[config.mk]
export PLATFORM = asap7
export DESIGN_NAME = gpu_rect_fill
export DESIGN_NICKNAME = d
export VERILOG_FILES = /design/src/rtl/gpu_rect_fill.sv
export SDC_FILE = /design/constraint.sdc
export NUM_CORES = 1
export LEC_CHECK = 0
export BUFFER_PORTS_ARGS = -buffer_cell BUFx2_ASAP7_75t_R
export CAP_MARGIN = 5
export CORE_MARGIN = 1
export CORE_UTILIZATION = 35
export CORNER = BC
export DETAILED_ROUTE_END_ITERATION = 8
export PLACE_DENSITY_LB_ADDON = 0.3
export SETUP_SLACK_MARGIN = 30.0
export SKIP_CTS_REPAIR_TIMING = 1
export SLEW_MARGIN = 20
export SYNTH_ARGS = -nofsm -noshare
export SYNTH_HDL_FRONTEND = slang
export SYNTH_SLANG_ARGS = --single-unit
[constraint.sdc]
# times in ps, capacitances in fF
create_clock -name clk -period 330 [get_ports clk]
set_input_delay 66 -clock clk [delete_from_list [all_inputs] [get_ports clk]]
set_output_delay 66 -clock clk [all_outputs]
set_load 2 [all_outputs]
[src/rtl/gpu_rect_fill.sv]
// Rectangle-fill rasterizer: latches two corners and a colour on start, then
// walks the inclusive rectangle in row-major order at one pixel per clock.
module gpu_rect_fill #(
    parameter int WIDTH_BITS   = 10,
    parameter int HEIGHT_BITS  = 9,
    parameter int CHANNEL_BITS = 8
) (
    input  logic                    clk,
    input  logic                    n_rst,
    input  logic [WIDTH_BITS-1:0]   x1_i,
    input  logic [HEIGHT_BITS-1:0]  y1_i,
    input  logic [WIDTH_BITS-1:0]   x2_i,
    input  logic [HEIGHT_BITS-1:0]  y2_i,
    input  logic [CHANNEL_BITS-1:0] r_i,
    input  logic [CHANNEL_BITS-1:0] g_i,
    input  logic [CHANNEL_BITS-1:0] b_i,
    input  logic                    start_i,
    output logic [WIDTH_BITS-1:0]   x_o,
    output logic [HEIGHT_BITS-1:0]  y_o,
    output logic [CHANNEL_BITS-1:0] r_o,
    output logic [CHANNEL_BITS-1:0] g_o,
    output logic [CHANNEL_BITS-1:0] b_o,
    output logic                    busy_o,
    output logic                    done_o
);

    typedef enum logic [1:0] {
        ST_IDLE,
        ST_FILL,
        ST_DONE
    } state_t;

    localparam logic [WIDTH_BITS-1:0]  X_ONE = 1;
    localparam logic [HEIGHT_BITS-1:0] Y_ONE = 1;

    state_t                  r_state;
    logic [WIDTH_BITS-1:0]   r_xmin;
    logic [WIDTH_BITS-1:0]   r_xmax;
    logic [HEIGHT_BITS-1:0]  r_ymax;

    logic [WIDTH_BITS-1:0]   w_xmin;
    logic [WIDTH_BITS-1:0]   w_xmax;
    logic [HEIGHT_BITS-1:0]  w_ymin;
    logic [HEIGHT_BITS-1:0]  w_ymax;

    // Corner ordering lets callers supply the rectangle in any orientation.
    assign w_xmin = (x1_i < x2_i) ? x1_i : x2_i;
    assign w_xmax = (x1_i < x2_i) ? x2_i : x1_i;
    assign w_ymin = (y1_i < y2_i) ? y1_i : y2_i;
    assign w_ymax = (y1_i < y2_i) ? y2_i : y1_i;

    // NOTE: all state and outputs live in one clocked block with non-blocking
    // assignments, so every output is a flop and reads see pre-edge values.
    always_ff @(posedge clk or posedge n_rst) begin
        if (n_rst) begin
            r_state <= ST_IDLE;
            r_xmin  <= '0;
            r_xmax  <= '0;
            r_ymax  <= '0;
            x_o     <= '0;
            y_o     <= '0;
            r_o     <= '0;
            g_o     <= '0;
            b_o     <= '0;
            busy_o  <= 1'b0;
            done_o  <= 1'b0;
        end else begin
            case (r_state)
                ST_IDLE: begin
                    done_o <= 1'b0;
                    if (start_i) begin
                        r_xmin  <= w_xmin;
                        r_xmax  <= w_xmax;
                        r_ymax  <= w_ymax;
                        x_o     <= w_xmin;
                        y_o     <= w_ymin;
                        r_o     <= r_i;
                        g_o     <= g_i;
                        b_o     <= b_i;
                        busy_o  <= 1'b1;
                        r_state <= ST_FILL;
                    end
                end
                ST_FILL: begin
                    // Compare before incrementing so a row ending at the
                    // largest coordinate never wraps.
                    if (x_o < r_xmax) begin
                        x_o <= x_o + X_ONE;
                    end else if (y_o < r_ymax) begin
                        x_o <= r_xmin;
                        y_o <= y_o + Y_ONE;
                    end else begin
                        busy_o  <= 1'b0;
                        done_o  <= 1'b1;
                        r_state <= ST_DONE;
                    end
                end
                ST_DONE: begin
                    done_o  <= 1'b0;
                    r_state <= ST_IDLE;
                end
                default: begin
                    busy_o  <= 1'b0;
                    done_o  <= 1'b0;
                    r_state <= ST_IDLE;
                end
            endcase
        end
    end

endmodule

Word-level counts from Yosys, hierarchy flattened --
Index checks and enable logic that the tools add are counted.
Operators by class: magnitude comparators 4, reductions and logical operators 8, mux-type cells 23, add/subtract/negate cells 2, eq/ne operators 7, bitwise logic cells 1
Operators by type and width (count):
- two-way mux 10 bit | 5
- two-way mux 9 bit | 5
- less-than comparator 10 bit | 2
- one-hot mux 10 bit (2 select lines) | 1
- less-than comparator 9 bit | 2
- one-hot mux 9 bit (2 select lines) | 1
- adder 10 x 1 -> 10 bit (second input constant) | 1
- adder 9 x 1 -> 9 bit (second input constant) | 1
- != test 2 bit (second input constant) | 4
- AND reduction 4 bit | 2
- two-way mux 1 bit | 6
- two-way mux 2 bit | 3
- AND reduction 3 bit | 2
- one-hot mux 2 bit (2 select lines) | 1
- AND reduction 2 bit | 2
- != test 3 bit (second input constant) | 1
- one-hot mux 1 bit (3 select lines) | 1
- equality test 2 x 1 -> 1 bit (second input constant) | 1
- equality test 2 bit (second input constant) | 1
- logical NOT 2 bit | 1
- nonzero test 2 bit | 1
- NOT 1 bit | 1
Storage, ports and cells: output and inout bits 45, register bits after elaboration 76, input bits 65, logic and storage cells 56

Logic depth before layout (Yosys ltp) --
Gate-level depths: netlist (run 1).
word-level depth 4, depth in mapped cells 9, mapped depth without buffers 8

Worst setup path before layout (run 1) --
No wires, ideal clock.
path type input-to-reg, start point input port x2_i[8], end point register x_o[4], buffers on the path 2, path slack 84.4 ps, stages 9, data arrival time 230.9 ps, cells stage by stage XNOR2x2 OA211x2 AND4x1 OA21x2 BUFx3 NOR2x2 BUFx2 AO221x1 AO31x2
Between the ends: longest elaborated chain between the ends 4
RTL lines:
- start: declaration | RTL line 12 | input logic [WIDTH_BITS-1:0] x2_i,
- less-than comparator 10 bit | RTL line 47 | assign w_xmin = (x1_i < x2_i) ? x1_i : x2_i;
- two-way mux 10 bit | RTL line 47
- two-way mux 10 bit | RTL line 71 | if (start_i) begin
- one-hot mux 10 bit (2 select lines) | RTL line 68 | case (r_state)
- end signal: assignment | RTL line 75 | x_o <= w_xmin;
- end signal: assignment | RTL line 88 | x_o <= x_o + X_ONE;
- end signal: assignment | RTL line 90 | x_o <= r_xmin;
- end: declaration | RTL line 18 | output logic [WIDTH_BITS-1:0] x_o,
No other way between the ends. The select of a mux whose other input is x is not followed. A chain may end at the register's enable or synchronous reset.

Worst setup path after layout (run 1) --
start point register x_o[7], end point register y_o[4]
Between the ends: longest elaborated chain between the ends 3
RTL lines:
- less-than comparator 10 bit | RTL line 87 | if (x_o < r_xmax) begin
- != test 2 bit (no source line)
- AND reduction 4 bit (no source line)
- end signal: assignment | RTL line 76 | y_o <= w_ymin;
- end signal: assignment | RTL line 91 | y_o <= y_o + Y_ONE;
- end: declaration | RTL line 19 | output logic [HEIGHT_BITS-1:0] y_o,
No other way between the ends.

==> results of run 1 <==
## logic make-up (layout without fill, tap and decap cells)
logic type	Yosys count	count (layout)	synth area share
buffers and inverters	130	231	0.08901
DFF	76	76	0.3687
and+or+nand+nor	142	142	0.1636
xor gates and xnor gates	15	15	0.03079
AOI/OAI and AO/OA	216	216	0.3389
other	1	76	0.0005598
adders and majority gates	5	5	0.008397
## sequential cells by signal, summed over array words and instances, names as in the netlist
name,flops
done_o,1
r_ymax,9
g_o,8
busy_o,1
b_o,8
y_o,9
r_o,8
r_state,2
r_xmin,10
x_o,10
r_xmax,10
## per-layer routing
layer  routed length, um  vias to the layer above  share of wire  track usage
M7                     0                        -              0            0
M6                     0                        0              0            0
M2                   705                     3371           0.39       0.1749
M4                   153                       75          0.086      0.02324
M3                   862                      310           0.48       0.1495
M1                     -                     2310              -            -
M5                    63                        0          0.035      0.02464
## area by class of cell
type	instances	area [um^2]	area share
tie	76	3.324	0.03580
inverter	99	4.403	0.04742
multi-input combinational	378	42.46	0.4572
clock buffer	14	1.866	0.02010
timing repair buffer	118	8.792	0.09468
tap	110	3.208	0.03454
sequential	76	28.81	0.3103
## Yosys cell counts (all sizes together)
library cell  number
OA31               1
AND4               4
OAI21             10
OA22               3
AOI211             2
AOI221             2
AOI22              8
OA222              1
OR5                1
XNOR2             11
TIEHI              1
INV               99
AO21              27
AO221             20
AOI21             16
OR2               31
OA21              70
OA211             23
AO31               9
AND3              24
NAND2             26
BUF               31
AND2              17
NOR2               5
AO22              11
OR3               31
MAJ                5
AO32               7
XOR2               4
NAND3              1
OAI22              2
DFFASRHQN         76
OR4                2
AO211              4
## metrics by stage
stage	std cells	setup WS (ps)
floorplan	660	84.41
finish	871	60.23
CTS	871	58.98
global placement	857	50.99
detailed placement	857	49.93
global route	871	49.36
## worst paths after layout
path                        endpoint  slack, ps
min in group clk           r_ymax[0]         40
hold reg to reg            r_ymax[0]         40
setup reg to reg              y_o[4]         60
setup / recovery              y_o[4]         60
max in group asynchronous  r_xmin[2]        219
hold / removal                r_o[0]         35
## power by group through the flow
stage	clock network [uW]	registers [uW]	logic (uW)
after floorplan	0	254	80.1
after global placement	0	253	110
after detailed placement	0	253	110
after CTS	263	246	110
after global routing	273	245	116
final	258	246	110
==> flow_metrics.env, run 1 <==
export IMPL_clock_power_share=0.421
export IMPL_n_fill_cell=1192
export IMPL_critical_path_peak_fanout=16
export IMPL_avgSynthCellArea_um2=0.1336
export IMPL_grt_usage=0.07594
export IMPL_end_kind="flop"
export IMPL_finalNetCount=823
export IMPL_crit_required_ps=373
export IMPL_hold_path_class="primary input to asynchronous set/reset pin"
export IMPL_min_period_ps=269.8
export IMPL_totalPowerFinal_uw=613.9
export IMPL_r2r_start="x_o[7]"
export IMPL_dpl_hpwl_um=1361
export IMPL_timing_final_hold_violations=0
export IMPL_drive_above_1_share=0.4179
export IMPL_synth_seq_cells=76
export IMPL_cts_sinks=76
export IMPL_yosysUniqueCellTypes=42
export IMPL_worst_pin_slew_ps=99.67
export IMPL_clock_latency_ps=48
export IMPL_internal_power_uw=438.2
export IMPL_rows=55
export IMPL_yosys_warnings=1
export IMPL_h_tree_depth=3
export IMPL_grt_pass1_wl_um=2778
export IMPL_clkTransAtPathRegs_ps=17
export IMPL_ys_top_cells_by_area="DFFASRHQNx1 37%, OA21x2 9.1%, INVx1 5.4%, AO221x1 3.7%, OR2x2 3.5%"
export IMPL_die_height_um=16.94
export IMPL_rsz0062_at_grt="false"
export IMPL_synth_area_um2=78.13
export IMPL_start_util=0.3530
export IMPL_worst_clock_skew_ps=3.761
export IMPL_p_leak_uw=0.05919
export IMPL_synth_cells=585
export IMPL_yosysSeqAreaShare=0.3687
export IMPL_syn_to_final_growth_pct=18.85
export IMPL_n_antenna_cell=0
export IMPL_finalSetupViolCount=0
export IMPL_drtIter0Drc=169
export IMPL_postRouteAntennaNets=0
export IMPL_slowest_stage="DFFASRHQNx1"
export IMPL_crit_chain="INVx2 -> AO22x1 -> OR4x1 -> NOR2x1 -> AO21x1 -> AND2x4 -> INVx3 -> AO32x1"
export IMPL_gp_congestion=0.5792
export IMPL_combPwrFrac=0.179
export IMPL_grt_max_degree=38
export IMPL_vdd_drop_max_v=0.002133
export IMPL_fmax_mhz=3707
export IMPL_max_stage_delay_ps=58
export IMPL_die_w_um=16.94
export IMPL_totalWireLength_um=1785
export IMPL_firstDrtPassIters=5
export IMPL_drcViolationCount=0
export IMPL_crit_cells=8
export IMPL_cp_startpoint="x_o[7]"
export IMPL_portBuffers=109
export IMPL_numCtsBuffers=9
export IMPL_cts_buffer_depth=2
export IMPL_final_common_cell="BUFx2"
export IMPL_switching_share=0.2860
export IMPL_critPathBufInv=2
export IMPL_core_area_um2=221.3
export IMPL_start_kind="flop"
export IMPL_placed_area_um2=90.99
export IMPL_die_area_um2=287.0
export IMPL_arrival_ps=313
export IMPL_p_switching_uw=175.6
export IMPL_power_density_nw_per_um2=6611
export IMPL_cts_root_buf="BUFx4"
export IMPL_maxCapViolations=0
export IMPL_synth_top_cell_area_share=0.3687
export IMPL_fin_area_um2=92.86
export IMPL_routed_via_density=6.964
export IMPL_grt_pass1_vias=5616
export IMPL_grt_ovfl_total=0
export IMPL_io_pins=110
export IMPL_path_class="flop to flop"
export IMPL_synth_top_cell_by_area="DFFASRHQNx1"
export IMPL_status="finished, final reports clean"
export IMPL_drv_slew=0
export IMPL_crit_family="compound AO/OA/AOI/OAI gates"
export IMPL_fin_util=0.4196
export IMPL_cts_tree="done"
export IMPL_seq_power_share=0.400
export IMPL_layout_common_cells="110 x BUFx2, 95 x INVx1, 76 x DFFASRHQNx1, 76 x TIEHIx1, 70 x OA21x2"
export IMPL_finalHoldWorstSlack_ps=35.42
export IMPL_period_share=0.8175
export IMPL_num_vias=6066
export IMPL_relSlewSlack=0.6885
export IMPL_wl_per_cell_um=2.049
export IMPL_final_setup_tns_ps=0
export IMPL_reg2regPathDepth=8
Note: power is estimated with default switching activity, not from simulation.
==> run 2: changes to the inputs <==
Settings changed: ABC_AREA set to 1.
Clock period 330 ps to 260 ps, I/O delays scaled along.
==> run 2 against run 1 <==
Against the previous run: clock skew increased by 0.57 ps; total power increased by 27%; fmax increased by 21%; die area increased by 8.8%; setup slack got worse by 24 ps; final area increased by 13%; global-route usage decreased by 0.75 points; synthesized cell count increased by 16%; routed wire length decreased by 1.9%; critical path type unchanged; largest power group is now sequential cells.
==> flow_metrics.env, run 2 <==
export IMPL_num_vias=6209
export IMPL_synth_top_cell_by_area="DFFASRHQNx1"
export IMPL_slowest_stage="DFFASRHQNx1"
export IMPL_yosysSeqAreaShare=0.3353
export IMPL_start_kind="flop"
export IMPL_ys_top_cells_by_area="DFFASRHQNx1 34%, NAND2x1 11%, AOI21x1 7.9%, NOR2x1 6.8%, OAI21x1 6.4%"
export IMPL_layout_common_cells="110 x NAND2x1, 110 x BUFx2, 95 x INVx1"
export IMPL_seq_power_share=0.441
export IMPL_hold_path_class="primary input to asynchronous set/reset pin"
export IMPL_yosys_warnings=1
export IMPL_die_area_um2=312.1
export IMPL_gp_congestion=0.5427
export IMPL_syn_to_final_growth_pct=22.13
export IMPL_grt_ovfl_total=0
export IMPL_totalWireLength_um=1751
export IMPL_power_density_nw_per_um2=7434
export IMPL_finalSetupViolCount=0
export IMPL_drtIter0Drc=78
export IMPL_ys_flop_type="DFFASRHQNx1"
export IMPL_worst_clock_skew_ps=4.334
export IMPL_internal_power_uw=513.0
export IMPL_die_height_um=17.67
export IMPL_vdd_drop_max_v=0.002300
export IMPL_core_area_um2=240.2
export IMPL_synth_comb_area_leader="simple AND/OR/NAND/NOR gates"
export IMPL_p_leak_uw=0.07026
export IMPL_final_setup_tns_ps=0
export IMPL_yosys_cell_count_top_type="NAND2x1"
export IMPL_maxCapViolations=0
export IMPL_numCtsBuffers=9
export IMPL_synth_cells=677
export IMPL_wl_per_cell_um=1.732
export IMPL_finalNetCount=957
export IMPL_dr_wl_m4_um=142
export IMPL_synth_fa_ha_area_frac=0.006109
export IMPL_drcViolationCount=0
export IMPL_synth_area_um2=85.92
export IMPL_dr_wl_m3_um=828
export IMPL_async_reset_ff_frac=1.000
export IMPL_die_w_um=17.67
export IMPL_grt_max_degree=79
export IMPL_fmax_mhz=4473
export IMPL_rsz0062_at_grt="true"
export IMPL_totalPowerFinal_uw=780.0
export IMPL_routed_via_density=6.141
export IMPL_drv_slew=0
export IMPL_arrival_ps=259
export IMPL_clock_latency_ps=49
export IMPL_yosysUniqueCellTypes=33
export IMPL_max_stage_delay_ps=51
export IMPL_top_layer="M5"
export IMPL_synth_top_cell_area_share=0.3353
export IMPL_postRouteAntennaNets=0
export IMPL_io_pins=110
export IMPL_clock_power_share=0.367
export IMPL_portBuffers=109
export IMPL_switching_share=0.3422
export IMPL_cts_root_buf="BUFx4"
export IMPL_yosys_area_share_simple=0.2688
export IMPL_wl_m2_um=722
export IMPL_start_util=0.3577
export IMPL_rows=57
export IMPL_grt_pass1_wl_um=2737
export IMPL_grt_pass1_vias=5670
export IMPL_n_antenna_cell=0
export IMPL_cts_buffer_depth=2
export IMPL_firstDrtPassIters=4
export IMPL_timing_final_hold_violations=0
export IMPL_largestRegisters="r_xmax (10), r_xmin (10), x_o (10)"
export IMPL_combPwrFrac=0.192
export IMPL_crit_required_ps=295
export IMPL_cts_tree="done"
export IMPL_crit_chain="BUFx3 -> NAND2x1 -> OAI21x1 -> NAND2x1 -> NOR2x2 -> OAI21x1 -> NAND2x2 -> NAND2x2 -> BUFx6f -> AOI21x1 -> AOI21x1"
export IMPL_worst_pin_slew_ps=197.3
export IMPL_min_period_ps=223.6
export IMPL_avgSynthCellArea_um2=0.1269
export IMPL_critical_path_peak_fanout=6
export IMPL_end_kind="flop"
export IMPL_period_share=0.8599
export IMPL_grt_usage=0.06847
export IMPL_p_switching_uw=266.9
export IMPL_cts_sinks=76
export IMPL_synth_compound_area_frac=0.2598
export IMPL_relSlewSlack=0.3834
export IMPL_clkTransAtPathRegs_ps=21
export IMPL_drive_above_1_share=0.2999
export IMPL_status="finished, final reports clean"
export IMPL_synth_xor_area_share=0.03547
export IMPL_h_tree_depth=3
export IMPL_path_class="flop to flop"
export IMPL_synthTopCellsByCount="111 x NAND2x1, 97 x INVx1, 76 x DFFASRHQNx1"
export IMPL_synth_seq_cells=76
export IMPL_dpl_hpwl_um=1367
run 2: through the flow:
step | worst slack [ps] | cells | hold slack, ps | util | instance area (um^2)
after detailed placement | 20.52 | 966 | 38.28 | 0.4176 | 100.3
after CTS | 19.92 | 982 | 11.17 | 0.4242 | 101.9
after global routing | 28.16 | 1011 | 8.939 | 0.4369 | 104.9
after floorplan | 4.161 | 752 | 36.88 | - | 89.27
after global placement | 20.96 | 966 | 37.95 | 0.4176 | 100.3
final | 36.42 | 1011 | 12.06 | 0.4369 | 104.9
run 2: cell families (layout without fill, tap and decap cells):
| logic type | Yosys count | after routing |
|---|---|---|
| buffers and inverters | 145 | 290 |
| AOI/OAI and AO/OA | 197 | 197 |
| and+or+nand+nor | 235 | 235 |
| DFF | 76 | 76 |
| xor gates and xnor gates | 19 | 19 |
| adders and majority gates | 4 | 4 |
| other | 1 | 76 |
run 2: metal layers:
metal	vias to the layer above	track usage
M2	3380	0.1638
M5	0	0.01647
M3	259	0.1330
M7	-	0
M1	2502	-
M6	0	0
M4	68	0.02216
run 2: critical path: cells and delay by family, from the launching register on:
kind                   cells  cell delay, ps
buffers and inverters      2              37
flip-flops                 1              51
AND/OR/NAND/NOR            5              72
AO/OA/AOI/OAI              4              48
run 2: final timing paths:
kind / slack [ps] / startpoint / end / cells past startpoint
max in group asynchronous: 174 / n_rst / r_xmax[6] / 3
min in group clk: 13 / g_i[7] / g_o[7] / 2
worst max register to register: 36 / x_o[5] / y_o[1] / 11
worst min-delay path: 12 / n_rst / r_o[1] / 2
worst min register to register: 38 / r_xmin[6] / r_xmin[6] / 1
worst max-delay path: 36 / x_o[5] / y_o[1] / 11
run 2: power by group through the flow:
stage	clock, uW	sequential, uW	combinational, uW
2_1_floorplan	0	358	105
3_3_place_gp	0	355	150
3_5_place_dp	0	355	150
4_1_cts	292	344	151
5_1_grt	304	344	158
6_report	286	344	150
run 2: layout make-up:
| cell class | count | area (um^2) |
|---|---|---|
| Clock buffer | 11 | 1.166 |
| Clock inverter | 5 | 0.4228 |
| Fill cell | 1301 | 135.2 |
| Inverter | 116 | 5.745 |
| Multi-Input combinational cell | 455 | 49.12 |
| Sequential cell | 76 | 28.81 |
| Tap cell | 114 | 3.324 |
| Tie cell | 76 | 3.324 |
| Timing Repair Buffer | 158 | 13.02 |
